**src/rtl/miner_host_if_pkg.sv**
```systemverilog
// Shared constants and helpers for the miner host interface: record sizes,
// status-byte layout and the "no nonce" marker.
package miner_pkg;

    localparam int WORK_BYTES    = 44;
    localparam int RECORD_BYTES  = 9;
    localparam int WORK_BITS     = WORK_BYTES * 8;
    localparam int MIDSTATE_BITS = 256;
    localparam int NONCE_BITS    = 32;

    localparam int STATUS_OVF_BIT   = 7;
    localparam int STATUS_LEVEL_LSB = 0;
    localparam int STATUS_LEVEL_W   = 4;

    localparam logic [NONCE_BITS-1:0] GOLDEN_NONE = 32'd0;

    function automatic logic [7:0] status_byte(input logic ovf, input logic [STATUS_LEVEL_W-1:0] level);
        logic [7:0] s;
        s = '0;
        s[STATUS_OVF_BIT] = ovf;
        s[STATUS_LEVEL_LSB +: STATUS_LEVEL_W] = level;
        return s;
    endfunction

endpackage

```
**src/rtl/miner_host_if_nonce_fifo.sv**
```systemverilog
// Golden-nonce FIFO: power-of-two depth, simultaneous push/pop allowed even
// when full, 4-bit occupancy output.
module nonce_fifo #(
    parameter int WIDTH = 32,
    parameter int DEPTH = 4
) (
    input  logic             clk,
    input  logic             reset,
    input  logic             push,
    input  logic             pop,
    input  logic [WIDTH-1:0] din,
    output logic [WIDTH-1:0] dout,
    output logic [3:0]       level,
    output logic             full,
    output logic             empty
);
    localparam int AW = $clog2(DEPTH);

    logic [WIDTH-1:0] mem [DEPTH];
    logic [AW-1:0]    wr_ptr;
    logic [AW-1:0]    rd_ptr;
    logic             do_push;
    logic             do_pop;

    assign full    = (level == 4'(DEPTH));
    assign empty   = (level == 4'd0);
    // A pop in the same cycle frees the slot, so a full FIFO still accepts.
    assign do_push = push && (!full || pop);
    assign do_pop  = pop && !empty;
    assign dout    = mem[rd_ptr];

    always_ff @(posedge clk) begin
        if (reset) begin
            wr_ptr <= '0;
            rd_ptr <= '0;
            level  <= '0;
        end else begin
            if (do_push) wr_ptr <= wr_ptr + 1'b1;
            if (do_pop)  rd_ptr <= rd_ptr + 1'b1;
            level <= level + 4'(do_push) - 4'(do_pop);
        end
    end

    // NOTE: storage is deliberately not reset; the pointers alone define which
    // entries are valid, and leaving the array out of reset keeps it a plain RAM.
    always_ff @(posedge clk) begin
        if (do_push) mem[wr_ptr] <= din;
    end

endmodule

```
**src/rtl/miner_host_if.sv**
```systemverilog
// Host side of the miner: byte-serial work assembly with commit-triggered
// miner reset, golden-nonce capture, and a byte-serial status/nonce read stream.
module miner_host_if
    import miner_pkg::*;
#(
    parameter int NONCE_FIFO_DEPTH = 4,
    parameter int RESET_CYCLES     = 2
) (
    input  logic         clk,
    input  logic         reset,
    input  logic         wr_strobe,
    input  logic [7:0]   wr_data,
    input  logic         rd_strobe,
    output logic [7:0]   rd_data,
    output logic [255:0] midstate,
    output logic [95:0]  data,
    output logic         miner_reset,
    input  logic [31:0]  golden_nonce,
    input  logic [31:0]  nonce2,
    output logic         overflow,
    output logic [3:0]   fifo_level
);
    logic [WORK_BITS-1:0]  shadow;
    logic [WORK_BITS-1:0]  shadow_next;
    logic [5:0]            wr_idx;
    logic                  commit;
    logic [3:0]            rst_cnt;

    logic [NONCE_BITS-1:0] gn_d;
    logic                  push;
    logic                  pop;
    logic [NONCE_BITS-1:0] fifo_head;
    logic                  fifo_full;
    logic                  fifo_empty;

    logic [3:0]            rd_idx;
    logic                  snap_valid;
    logic [NONCE_BITS-1:0] snap_nonce;
    logic [NONCE_BITS-1:0] snap_n2;
    logic [63:0]           snap_rec;
    logic [2:0]            byte_sel;

    assign commit      = wr_strobe && (wr_idx == 6'(WORK_BYTES - 1));
    assign miner_reset = (rst_cnt != 4'd0);
    assign push        = (golden_nonce != gn_d) && (golden_nonce != GOLDEN_NONE) && !miner_reset;
    assign pop         = rd_strobe && (rd_idx == 4'(RECORD_BYTES - 1)) && snap_valid;

    // NOTE: combinational blocks use blocking '=' and assign every output a
    // default first, so no path leaves a value held (no latch inferred).
    always_comb begin
        shadow_next = shadow;
        if (wr_strobe) shadow_next[{wr_idx, 3'b000} +: 8] = wr_data;
    end

    // NOTE: all state below updates with non-blocking '<=' so every register
    // sees pre-edge values regardless of statement order.
    always_ff @(posedge clk) begin
        if (reset) begin
            shadow   <= '0;
            wr_idx   <= '0;
            midstate <= '0;
            data     <= '0;
            rst_cnt  <= 4'(RESET_CYCLES);
            overflow <= 1'b0;
            gn_d     <= '0;
        end else begin
            shadow <= shadow_next;
            gn_d   <= golden_nonce;
            if (wr_strobe) wr_idx <= commit ? 6'd0 : wr_idx + 6'd1;
            if (commit) begin
                {data, midstate} <= shadow_next;
                rst_cnt          <= 4'(RESET_CYCLES);
            end else if (rst_cnt != 4'd0) begin
                rst_cnt <= rst_cnt - 4'd1;
            end
            // A drop in the commit cycle wins over the commit's clear.
            if (push && fifo_full && !pop) overflow <= 1'b1;
            else if (commit)               overflow <= 1'b0;
        end
    end

    nonce_fifo #(
        .WIDTH (NONCE_BITS),
        .DEPTH (NONCE_FIFO_DEPTH)
    ) u_fifo (
        .clk   (clk),
        .reset (reset),
        .push  (push),
        .pop   (pop),
        .din   (golden_nonce),
        .dout  (fifo_head),
        .level (fifo_level),
        .full  (fifo_full),
        .empty (fifo_empty)
    );

    always_ff @(posedge clk) begin
        if (reset) begin
            rd_idx     <= '0;
            snap_valid <= 1'b0;
            snap_nonce <= '0;
            snap_n2    <= '0;
        end else if (rd_strobe) begin
            if (rd_idx == 4'd0) begin
                snap_valid <= !fifo_empty;
                snap_nonce <= fifo_empty ? GOLDEN_NONE : fifo_head;
                snap_n2    <= nonce2;
            end
            rd_idx <= (rd_idx == 4'(RECORD_BYTES - 1)) ? 4'd0 : rd_idx + 4'd1;
        end
    end

    assign snap_rec = {snap_n2, snap_nonce};
    assign byte_sel = 3'(rd_idx - 4'd1);

    always_comb begin
        rd_data = status_byte(overflow, fifo_level);
        if (rd_idx != 4'd0) rd_data = snap_rec[{byte_sel, 3'b000} +: 8];
    end

endmodule

```
**config.mk**
```make
export PLATFORM = ihp-sg13g2
export DESIGN_NAME = miner_host_if
export DESIGN_NICKNAME = d
export VERILOG_FILES = /design/src/rtl/miner_host_if_pkg.sv /design/src/rtl/miner_host_if_nonce_fifo.sv /design/src/rtl/miner_host_if.sv
export SDC_FILE = /design/constraint.sdc
export NUM_CORES = 1
export LEC_CHECK = 0
export BUFFER_PORTS_ARGS = -buffer_cell sg13g2_buf_2
export CELL_PAD_IN_SITES_DETAIL_PLACEMENT = 1
export CELL_PAD_IN_SITES_GLOBAL_PLACEMENT = 1
export CORE_UTILIZATION = 40
export DETAILED_ROUTE_END_ITERATION = 12
export PLACE_DENSITY = 0.73
export SYNTH_ARGS = -nofsm -noshare
export SYNTH_HDL_FRONTEND = slang
export SYNTH_SLANG_ARGS = --single-unit
export TNS_END_PERCENT = 50
```
**constraint.sdc**
```tcl
create_clock -name clk -period 2.5 [get_ports clk]
set_input_delay 0.5 -clock clk [delete_from_list [all_inputs] [get_ports clk]]
set_output_delay 0.5 -clock clk [all_outputs]
set_load 0.05 [all_outputs]
```
Word level (Yosys, flattened, before mapping)
Memories as Yosys holds them, arrays and structs flattened. A register that Yosys moved wholly into a read port is not among the register bits.
Index checks and enable logic that the tools add are counted.
- bits in registers: 824
- bits in latches: 0
- memory bits (writable): 128
- ROM bits: 0
- input bits: 76
- output and inout bits: 366
- logic and storage cells: 65
- memories: 1
- memory list (name ; words ; width ; rd ports ; clocked after Yosys merged registers in ; write ports ; line ; RTL):
    u_fifo.mem ; 4 ; 32 ; 1 ; 1 ; 1 ; miner_host_if_nonce_fifo.sv:19 ; logic [WIDTH-1:0] mem [DEPTH];
- add/sub/neg operators: 9
- $mul: 0
- div/mod/pow operators: 0
- $lt $le $gt $ge: 0
- equal/unequal tests: 4
- shifts and indexed selects: 3
- multiplexer cells: 12
- bitwise logic cells: 0
- reduce and logical (&&, ||, !) cells: 22
- operators with widths (cell ; number):
    $bwmux 352 ; 1
    $mux 352 ; 1
    $shift 8x11->352 const A ; 1
    $shiftx 8x11->352 ; 1
    $shiftx 64x7->8 ; 1
    $mux 32 ; 1
    $ne 32x32->1 ; 1
    $reduce_bool 32->1 ; 1
    $neg 9->11 ; 1
    $logic_and 1x1->1 ; 9
    $logic_not 4->1 ; 2
    $mux 8 ; 1
    $reduce_bool 4->1 ; 2
    $add 6x1->6 const B ; 1
    $eq 6x6->1 const B ; 1
    $mux 6 ; 1
    $add 2x1->2 const B ; 2
    $add 4x1->4 ; 1
    $add 4x1->4 const B ; 1
    $eq 4x3->1 const B ; 1
    $eq 4x4->1 const B ; 1
    $logic_not 1->1 ; 4
    $mux 1 ; 4
    $mux 2 ; 2
    other kinds (8) ; 8

Logic depth before layout (Yosys ltp)
Gate-level depths: netlist of run 1.
- depth in word-level cells: 7
- gate-level depth with buffers: 13
- mapped depth without buffers: 7

Hierarchy
From an unflattened synthesis of run 1, not the netlist that was laid out.
- cell total of the unflattened synthesis: 4041
- area total of the unflattened synthesis: 77215.9 µm²
- by module, submodules not included (module ; times used ; cells each ; area an instance (µm²) ; seq. area each (µm²)):
    miner_host_if ; 1 ; 3664 ; 65883.2 ; 39583.0
    nonce_fifo ; 1 ; 377 ; 11332.7 ; 6760.5

Least setup slack after synthesis of run 1
OpenSTA, ideal clock, no wires.
- path type: input -> register
- start: input golden_nonce[4]
- end: memory u_fifo.mem[1][2]
- setup time: 0.122 ns
- arrival: 1.782 ns
- setup slack: 0.596 ns
- cell stages on the path: 12
- buffers on the path: 5
- cell sequence: buf_2 -> xnor2_1 -> nand4_1 -> nor4_1 -> a221oi_1 -> buf_1 -> buf_4 -> nand2_1 -> or2_1 -> buf_4 -> buf_4 -> mux2_1
- longest elaborated chain between the ends: 6
- elaborated cells on any way between the ends: 7
- those cells by class: eq/ne (1); mux (2); reduce/logical (4)
- RTL lines (what ; line ; RTL):
    from (decl) ; miner_host_if.sv:18 ; input logic [31:0] golden_nonce,
    $ne 32x32->1 or $reduce_bool 32->1 (tied branches) ; miner_host_if.sv:45 ; assign push = (golden_nonce != gn_d) && (golden_nonce != GOLDEN_NONE) && !miner_reset;
    $logic_and 1x1->1 * (2 in series) ; miner_host_if.sv:45 ;
    $logic_and 1x1->1 * ; miner_host_if_nonce_fifo.sv:28 ; assign do_push = push && (!full || pop);
    $mux 1 * ; miner_host_if_nonce_fifo.sv:47 ; if (do_push) mem[wr_ptr] <= din;
    $mux 1 (implied by the code) * ; miner_host_if_nonce_fifo.sv:47 ;
    to (decl) ; miner_host_if_nonce_fifo.sv:19 ;
Every way passes the cells marked *; elsewhere a longest branch is shown, timed or not.

Final worst setup path of run 1
- start: register wr_idx[2]
- end: register midstate[182]
- longest elaborated chain between the ends: 4
- elaborated cells on any way between the ends: 7
- those cells by class: add/sub (1); eq/ne (1); shift (2); mux (2); reduce/logical (1)
- RTL lines (what ; line ; RTL):
    from (decl) ; miner_host_if.sv:25 ; logic [5:0] wr_idx;
    from (signal assigned) ; miner_host_if.sv:69 ; if (wr_strobe) wr_idx <= commit ? 6'd0 : wr_idx + 6'd1;
    $neg 9->11 ; miner_host_if.sv:52 ; if (wr_strobe) shadow_next[{wr_idx, 3'b000} +: 8] = wr_data;
    $shiftx 8x11->352 or $shift 8x11->352 (tied branches) ; miner_host_if.sv:52 ;
    $bwmux 352 ; miner_host_if.sv:52 ;
    $mux 352 ; miner_host_if.sv:52 ;
    to (signal assigned) ; miner_host_if.sv:71 ; {data, midstate} <= shadow_next;
    to (decl) ; miner_host_if.sv:15 ; output logic [255:0] midstate,
Several ways; a longest one is shown, not always the timed one.
A chain may end at the register's enable or synchronous reset.

==> results of run 1 <==
[layout make-up]
class	instances	share of cell area [%]
Tie cell	946	7.42
Sequential cell	946	50.1
Clock buffer	178	8.72
Multi-Input combinational cell	2189	24.8
Timing Repair Buffer	850	7.87
Inverter	194	1.14
[per-stage QoR]
| stage | util [%] | instance area (um^2) | hold WS (ps) | instances | power [uW] |
|---|---|---|---|---|---|
| floorplan | - | 80700 | 257 | 4674 | 23700 |
| CTS | 50.5 | 92600 | 175 | 5303 | 39700 |
| global route | 50.5 | 92600 | 165 | 5303 | 40600 |
| detailed placement | 46.1 | 84500 | 272 | 5125 | 24500 |
| global placement | 46.1 | 84500 | 268 | 5125 | 24400 |
| finish | 50.5 | 92600 | 265 | 5303 | 39600 |
[final timing paths]
| kind | slack, ps | endpoint | from | cells past startpoint |
|---|---|---|---|---|
| hold / removal | 270 | snap_n2[10]$_SDFFE_PP0P_ | nonce2[10] | 3 |
| setup reg to reg | 180 | midstate[182]$_SDFFE_PP0P_ | wr_idx[2]$_SDFFE_PP0P_ | 9 |
| hold reg to reg | 280 | rst_cnt[3]$_SDFFE_PP0P_ | rst_cnt[3]$_SDFFE_PP0P_ | 2 |
| setup / recovery | 180 | midstate[182]$_SDFFE_PP0P_ | wr_idx[2]$_SDFFE_PP0P_ | 9 |
[flip-flops by register name, indices dropped and copies added, names as in the netlist, named ones only]
register	count
midstate	256
u_fifo.rd_ptr	2
gn_d	32
u_fifo.wr_ptr	2
u_fifo.mem	128
overflow	1
data	96
rst_cnt	4
snap_nonce	32
rd_idx	4
snap_n2	32
snap_valid	1
wr_idx	6
u_fifo.level	4
shadow	344
[cell families (layout without fill, tap and decap cells)]
kind of cell	Yosys count	count (layout)	share of synthesized area, %
AND/OR/NAND/NOR	1084	1084	11.9
flip-flops	946	946	62.7
AO/OA/AOI/OAI	766	766	10.1
buffers and inverters	593	1222	6.24
multiplexers	291	291	8.15
XOR/XNOR	48	48	0.943
other	1	946	0.00982
[layout by cell type, fill, tap and decap left out, types with 7 or more instances in the layout]
master,netlist,routed
inv_1,193,193
nor2_1,351,351
dfrbpq_1,946,946
a221oi_1,7,7
nor2b_1,83,83
buf_1,264,342
a22oi_1,239,239
buf_4,26,23
nand2b_1,30,30
o21ai_1,228,228
buf_2,92,480
nor3_1,33,33
or2_1,20,20
and2_1,128,128
nor4_1,13,13
a21oi_1,283,283
nand2_1,328,328
xnor2_1,42,42
buf_16,1,178
nand4_1,18,18
mux2_1,254,254
mux4_1,37,37
nand3_1,57,57
tiehi,1,946
[critical path, delay by kind of cell (launching register included)]
kind	cells	cell delay (ps)
DFF	1	250
AOI/OAI and AO/OA	3	420
and+or+nand+nor	3	960
buffers and inverters	3	560
[routing by layer]
metal,vias to the layer above,GRT usage [%]
Metal5,-,0
Metal4,0,0.0650
Metal3,326,17.7
Metal2,13700,25.4
Metal1,15500,-
[report_power, final]
group	switching, uW	total, uW	internal (uW)
Clock	4920	15300	10400
Combinational	1290	2300	1010
Sequential	334	22100	21700
Total	6530	39600	33100
==> run metrics, run 1 <==
TAP cells=0; vias in the first global route=about 32000; Total Nets Final=approximately 5400; Metal4 WL post-DR=between 2000 and 2500 um; DR iter-0 viols=1402; DP Worst Slack=roughly 150 ps; GRT Resource Usage Total=approximately a tenth; CTS tree=built; setup repair after global routing missed its margin=no; post-layout minimum cycle time=2320 ps; max-fanout violation count=1; Detailed Place HPWL=140000 um; Commonest cells post-synth=946 x dfrbpq_1, 351 x nor2_1, 328 x nand2_1, 283 x a21oi_1, 264 x buf_1; largest net degree at the start of global routing=17; top-count cell post-synth=dfrbpq_1; HP Class=input pin to flip-flop; Residual DRC=0; Clock Sinks=between 900 and 1000; gpl congestion=between 0.5 and 0.6; Root Driver=buf_16; Final Hold Fails=0; initial antenna violation count=0; post-route antenna net violation count=0; area taken by multi-input logic gates=22900 um^2; Post-CTS Resized=1; fmax=~430 MHz; max-cap viol count=0; crit path kind=flip-flop to flip-flop; CTS H-tree depth=5; final worst-path cycle share=between 90% and 100%; Worst path slowest cell=nand3_1; DR WL/cell=approximately 34 um; total grt overflow=0; port bufs=about 440; WL final=between 150000 and 200000 um; Peak VDD IR=13100 uV; Seq cells post-synth=around 950; DR vias/cell=between 5 and 6; final worst setup slack=roughly 180 ps; setup TNS=0 ps; ant diodes=0; Metal3 wire length=a little over 80000 um; CP Cell Sequence=buf_1 > or4_1 > o21ai_1 > and4_1 > buf_2 > nand3_1 > buf_1 > a21oi_1 > a21oi_1; biggest area consumer among synthesized cells=dfrbpq_1; first-pass detailed-route iteration total=4; post-synth top area share=~63%; first-pass GRT wire length=approximately 260000 um; Worst EP required=around 2800 ps; CTS Hold Buffers Added=0; Initial Util=between 40 and 50%; CP max FO=8; relative slew slack=just over 70%; Worst path max stage delay=between 400 and 500 ps; leakage dissipation=slightly below 6 uW; worst skew pair latency=410 ps; row cnt=approximately 110; WL Metal2=96100 um; Slew Viols, Final=0; sequential share of the synthesized area=around 63%; final setup vio count=0; largest cells by area after synthesis=dfrbpq_1 63%, mux2_1 6.2%, a22oi_1 3.5%, a21oi_1 3.5%, nor2_1 3.4%; fraction of layout instances using a drive strength above 1=between 10% and 20%; Synth Flop Type=dfrbpq_1; Final Skew=~10 ps; Area growth syn-to-layout=25.3%; Die Footprint=216000 um^2; Post-CTS Setup Bufs=0; synth unique cells=40; worst slew pin tran=around 690 ps; Netlist Area Pre-Place=around 74000 um^2; max layer used=Metal4; IO Count=442; Startpoint Class=flip-flop; die height=between 400 and 500 um; Sequential Area=46300 um^2; failing checks=max-fanout violations; die width=between 400 and 500 um; pwr dens=approximately 430 nW/um^2; CTS Buf Count=between 150 and 200; yosys warns=1; Clock Path Buffers=4; core footprint=about 180000 um^2; critical path arrival=between 2000 and 3000 ps; Worst setup EP type=flip-flop; register clock-pin slew on the reported worst setup and hold paths=20 ps; Fill cells=around 12000; Via Count=slightly below 30000; status=finished, violations left; Mapped Cells=approximately 3700; Syn Area/Cell=approximately 20 um^2
No activity file was read; power rests on OpenSTA's default activity.
==> inputs of run 2 (changes only) <==
--- a/config.mk
+++ b/config.mk
@@ -5,7 +5,7 @@
 export SDC_FILE = /design/constraint.sdc
 export NUM_CORES = 1
 export LEC_CHECK = 0
-export BUFFER_PORTS_ARGS = -buffer_cell sg13g2_buf_2
+export BUFFER_PORTS_ARGS = -buffer_cell sg13g2_buf_4
 export CELL_PAD_IN_SITES_DETAIL_PLACEMENT = 1
 export CELL_PAD_IN_SITES_GLOBAL_PLACEMENT = 1
 export CORE_UTILIZATION = 40
==> run metrics, run 2 (synthesis gave the netlist of run 1 again) <==
WL Metal2=94300 um (was 96100 um); Worst setup EP type=flip-flop (unchanged); Top Registers=shadow: 344 flops, midstate: 256 flops, u_fifo.mem: 128 flops (unchanged); initial antenna violation count=0 (unchanged); Worst Hold Depth=3 (unchanged); pwr dens=418 nW/um^2 (was 428 nW/um^2); Worst path slowest cell=nor2_2 (was nand3_1); CTS H-tree depth=5 (unchanged); die width=465 um (unchanged); Levels on crit path=10 (was 9); critical path arrival=2590 ps (was 2600 ps); CTS tree=built (unchanged); Reg2Reg Depth=10 (was 9); number of flip-flops under the largest register name=344 (unchanged); WP buf/inv=5 (was 3); Final Skew=9.46 ps (was 10.3 ps); CTS Hold Buffers Added=0 (unchanged); vias in the first global route=31900 (was 32200); Final Hold Fails=0 (unchanged); Hold Crit Endpoint=snap_n2[25]$_SDFFE_PP0P_ (was snap_n2[10]$_SDFFE_PP0P_); row cnt=113 (unchanged); CP Cell Sequence=buf_1 > buf_1 > nor2b_1 > and2_1 > and2_1 > nor2_2 > buf_1 > buf_1 > a22oi_1 > inv_1 (was buf_1 > or4_1 > o21ai_1 > and4_1 > buf_2 > nand3_1 > buf_1 > a21oi_1 > a21oi_1); Via Count=29400 (was 29500); total grt overflow=0 (unchanged); setup TNS=0 ps (unchanged); Fill cells=11600 (was 11700); Peak VDD IR=8810 uV (was 13100 uV); CTS Buf Count=168 (unchanged); Die Footprint=216000 um^2 (unchanged); post-layout minimum cycle time=2310 ps (was 2320 ps); final worst-path cycle share=92.3% (was 92.9%); post-route antenna net violation count=0 (unchanged); Area growth syn-to-layout=28.3% (was 25.3%); failing checks=max-fanout violations (unchanged); Net Sw Frac=16.4% (was 16.5%); port bufs=441 (unchanged); DR vias/cell=5.54 (was 5.56); max-fanout violation count=1 (unchanged); gpl congestion=0.509 (was 0.511); setup repair after global routing missed its margin=no (unchanged); CP max FO=8 (unchanged); WL final=178000 um (was 181000 um); worst slew pin tran=623 ps (was 688 ps); CP top delay family=simple AND/OR/NAND/NOR gates (unchanged); worst skew pair latency=410 ps (about the same); Comb pwr share=5.8% (about the same); first-pass GRT wire length=260000 um (was 262000 um); most frequent cells in the layout=946 x dfrbpq_1, 946 x tiehi, 454 x buf_4 (was 946 x dfrbpq_1, 946 x tiehi, 480 x buf_2); Seq pwr share=55.7% (about the same); crit path kind=flip-flop to flip-flop (unchanged); fraction of layout instances using a drive strength above 1=12.7% (was 13.2%); R2R Path Start=wr_idx[2]$_SDFFE_PP0P_ (unchanged); final setup vio count=0 (unchanged); GRT Resource Usage Total=10.5% (was 10.6%); Metal4 WL post-DR=2270 um (was 2430 um); Metal3 wire length=81800 um (was 82300 um); ant diodes=0 (unchanged); register clock-pin slew on the reported worst setup and hold paths=20 ps (about the same); CP dominant cell by count=buf_1; Clock Path Buffers=4 (unchanged); Clock Sinks=946 (unchanged); die height=465 um (unchanged); HP Class=input pin to flip-flop (unchanged); Sequential Area=46300 um^2 (unchanged); Total Nets Final=5374 (was 5371); status=finished, violations left (unchanged); R2R Setup Slk=190 ps (was 180 ps); DR iter-0 viols=1407 (was 1402); leakage dissipation=5.70 uW (was 5.77 uW); TAP cells=0 (unchanged); worst r2r dst=midstate[32]$_SDFFE_PP0P_ (was midstate[182]$_SDFFE_PP0P_); Startpoint Class=flip-flop (unchanged); DP Worst Slack=-190 ps (was 145 ps); core footprint=183000 um^2 (unchanged); Hold Crit Start=nonce2[25] (was nonce2[10]); Final Power=39600 uW (about the same); first-pass detailed-route iteration total=5 (was 4); Worst EP required=2790 ps (was 2770 ps); Detailed Place HPWL=141000 um (was 140000 um); Initial Util=40.3% (unchanged); Worst path max stage delay=450 ps (was 440 ps); Residual DRC=0 (unchanged); relative slew slack=75.2% (was 72.6%); power share of the clock group=38.5% (about the same); area taken by multi-input logic gates=22900 um^2 (about the same); max-cap viol count=0 (unchanged); DR WL/cell=33.6 um (was 34.1 um); Slew Viols, Final=0 (unchanged); largest net degree at the start of global routing=17 (unchanged); Internal=33100 uW (about the same); final worst setup slack=193 ps (was 177 ps); fmax=434 MHz (was 430 MHz); Root Driver=buf_16 (unchanged); sw power=6520 uW (was 6530 uW); most flop-heavy register=shadow (unchanged); IO Count=442 (unchanged)
==> run 2: cell types whose count changed in the layout (fill, tap and decap cells not counted), sizes merged <==
cell,previous run,this run
buf,1028,1031
==> run 2: repair_timing <==
| item | 4_1_cts | 5_1_grt |
|---|---|---|
| resized for setup | 1 | 2 |
| setup buffers | 0 | 3 |
| pin swaps | 0 | 1 |
| setup endpoints to repair | 118 | 26 |
| gates cloned | 0 | 0 |
==> run 2: per-stage QoR <==
step	utilization (%)	instance area [um^2]	cells	hold slack, ps
after detailed placement	47.3	86700	5125	270
after CTS	51.7	94800	5303	178
after global placement	47.3	86700	5125	269
after global routing	51.7	94800	5306	172
final	51.7	94800	5306	265
after floorplan	-	80700	4674	257
==> run 2: area by class of cell <==
type | count | area share (%)
flip-flops and latches | 946 | 48.9
multi-input cells | 2189 | 24.2
repair buffers | 853 | 10.1
clock buffers | 178 | 8.51
tie cells | 946 | 7.24
inverters | 194 | 1.12
==> run 2: routing by layer <==
| metal | vias up | share of wire [%] | global-route usage (%) |
|---|---|---|---|
| Metal2 | 13600 | 53 | 25.1 |
| Metal4 | 5 | 1.3 | 0.105 |
| Metal1 | 15500 | - | - |
| Metal3 | 299 | 46 | 17.6 |
| Metal5 | - | 0.049 | 0 |
==> run 2: worst max path at each step <==
stage / start / end / slack (ps)
after floorplan: golden_nonce[4] / u_fifo.mem[1][2]$_DFFE_PP_ / 600
after global routing: rd_idx[2]$_SDFFE_PP0P_ / rd_data[6] / 30
after CTS: wr_idx[4]$_SDFFE_PP0P_ / midstate[25]$_SDFFE_PP0P_ / 70
after detailed placement: wr_idx[2]$_SDFFE_PP0P_ / midstate[8]$_SDFFE_PP0P_ / -190
final: wr_idx[2]$_SDFFE_PP0P_ / midstate[32]$_SDFFE_PP0P_ / 190
after global placement: wr_idx[2]$_SDFFE_PP0P_ / midstate[11]$_SDFFE_PP0P_ / -150
==> run 2: worst min-delay path, delay by kind of cell <==
family,cells,cell delay (ps)
simple gates,1,30
buf+inv,1,60
compound gates,1,50
==> run 2: power groups by stage <==
stage	clock (uW)	sequential, uW	combinational [uW]
after floorplan	0	22100	1640
after global placement	0	22200	2230
after detailed placement	0	22200	2280
after CTS	15400	22100	2290
after global routing	16000	22100	2530
final	15300	22100	2300
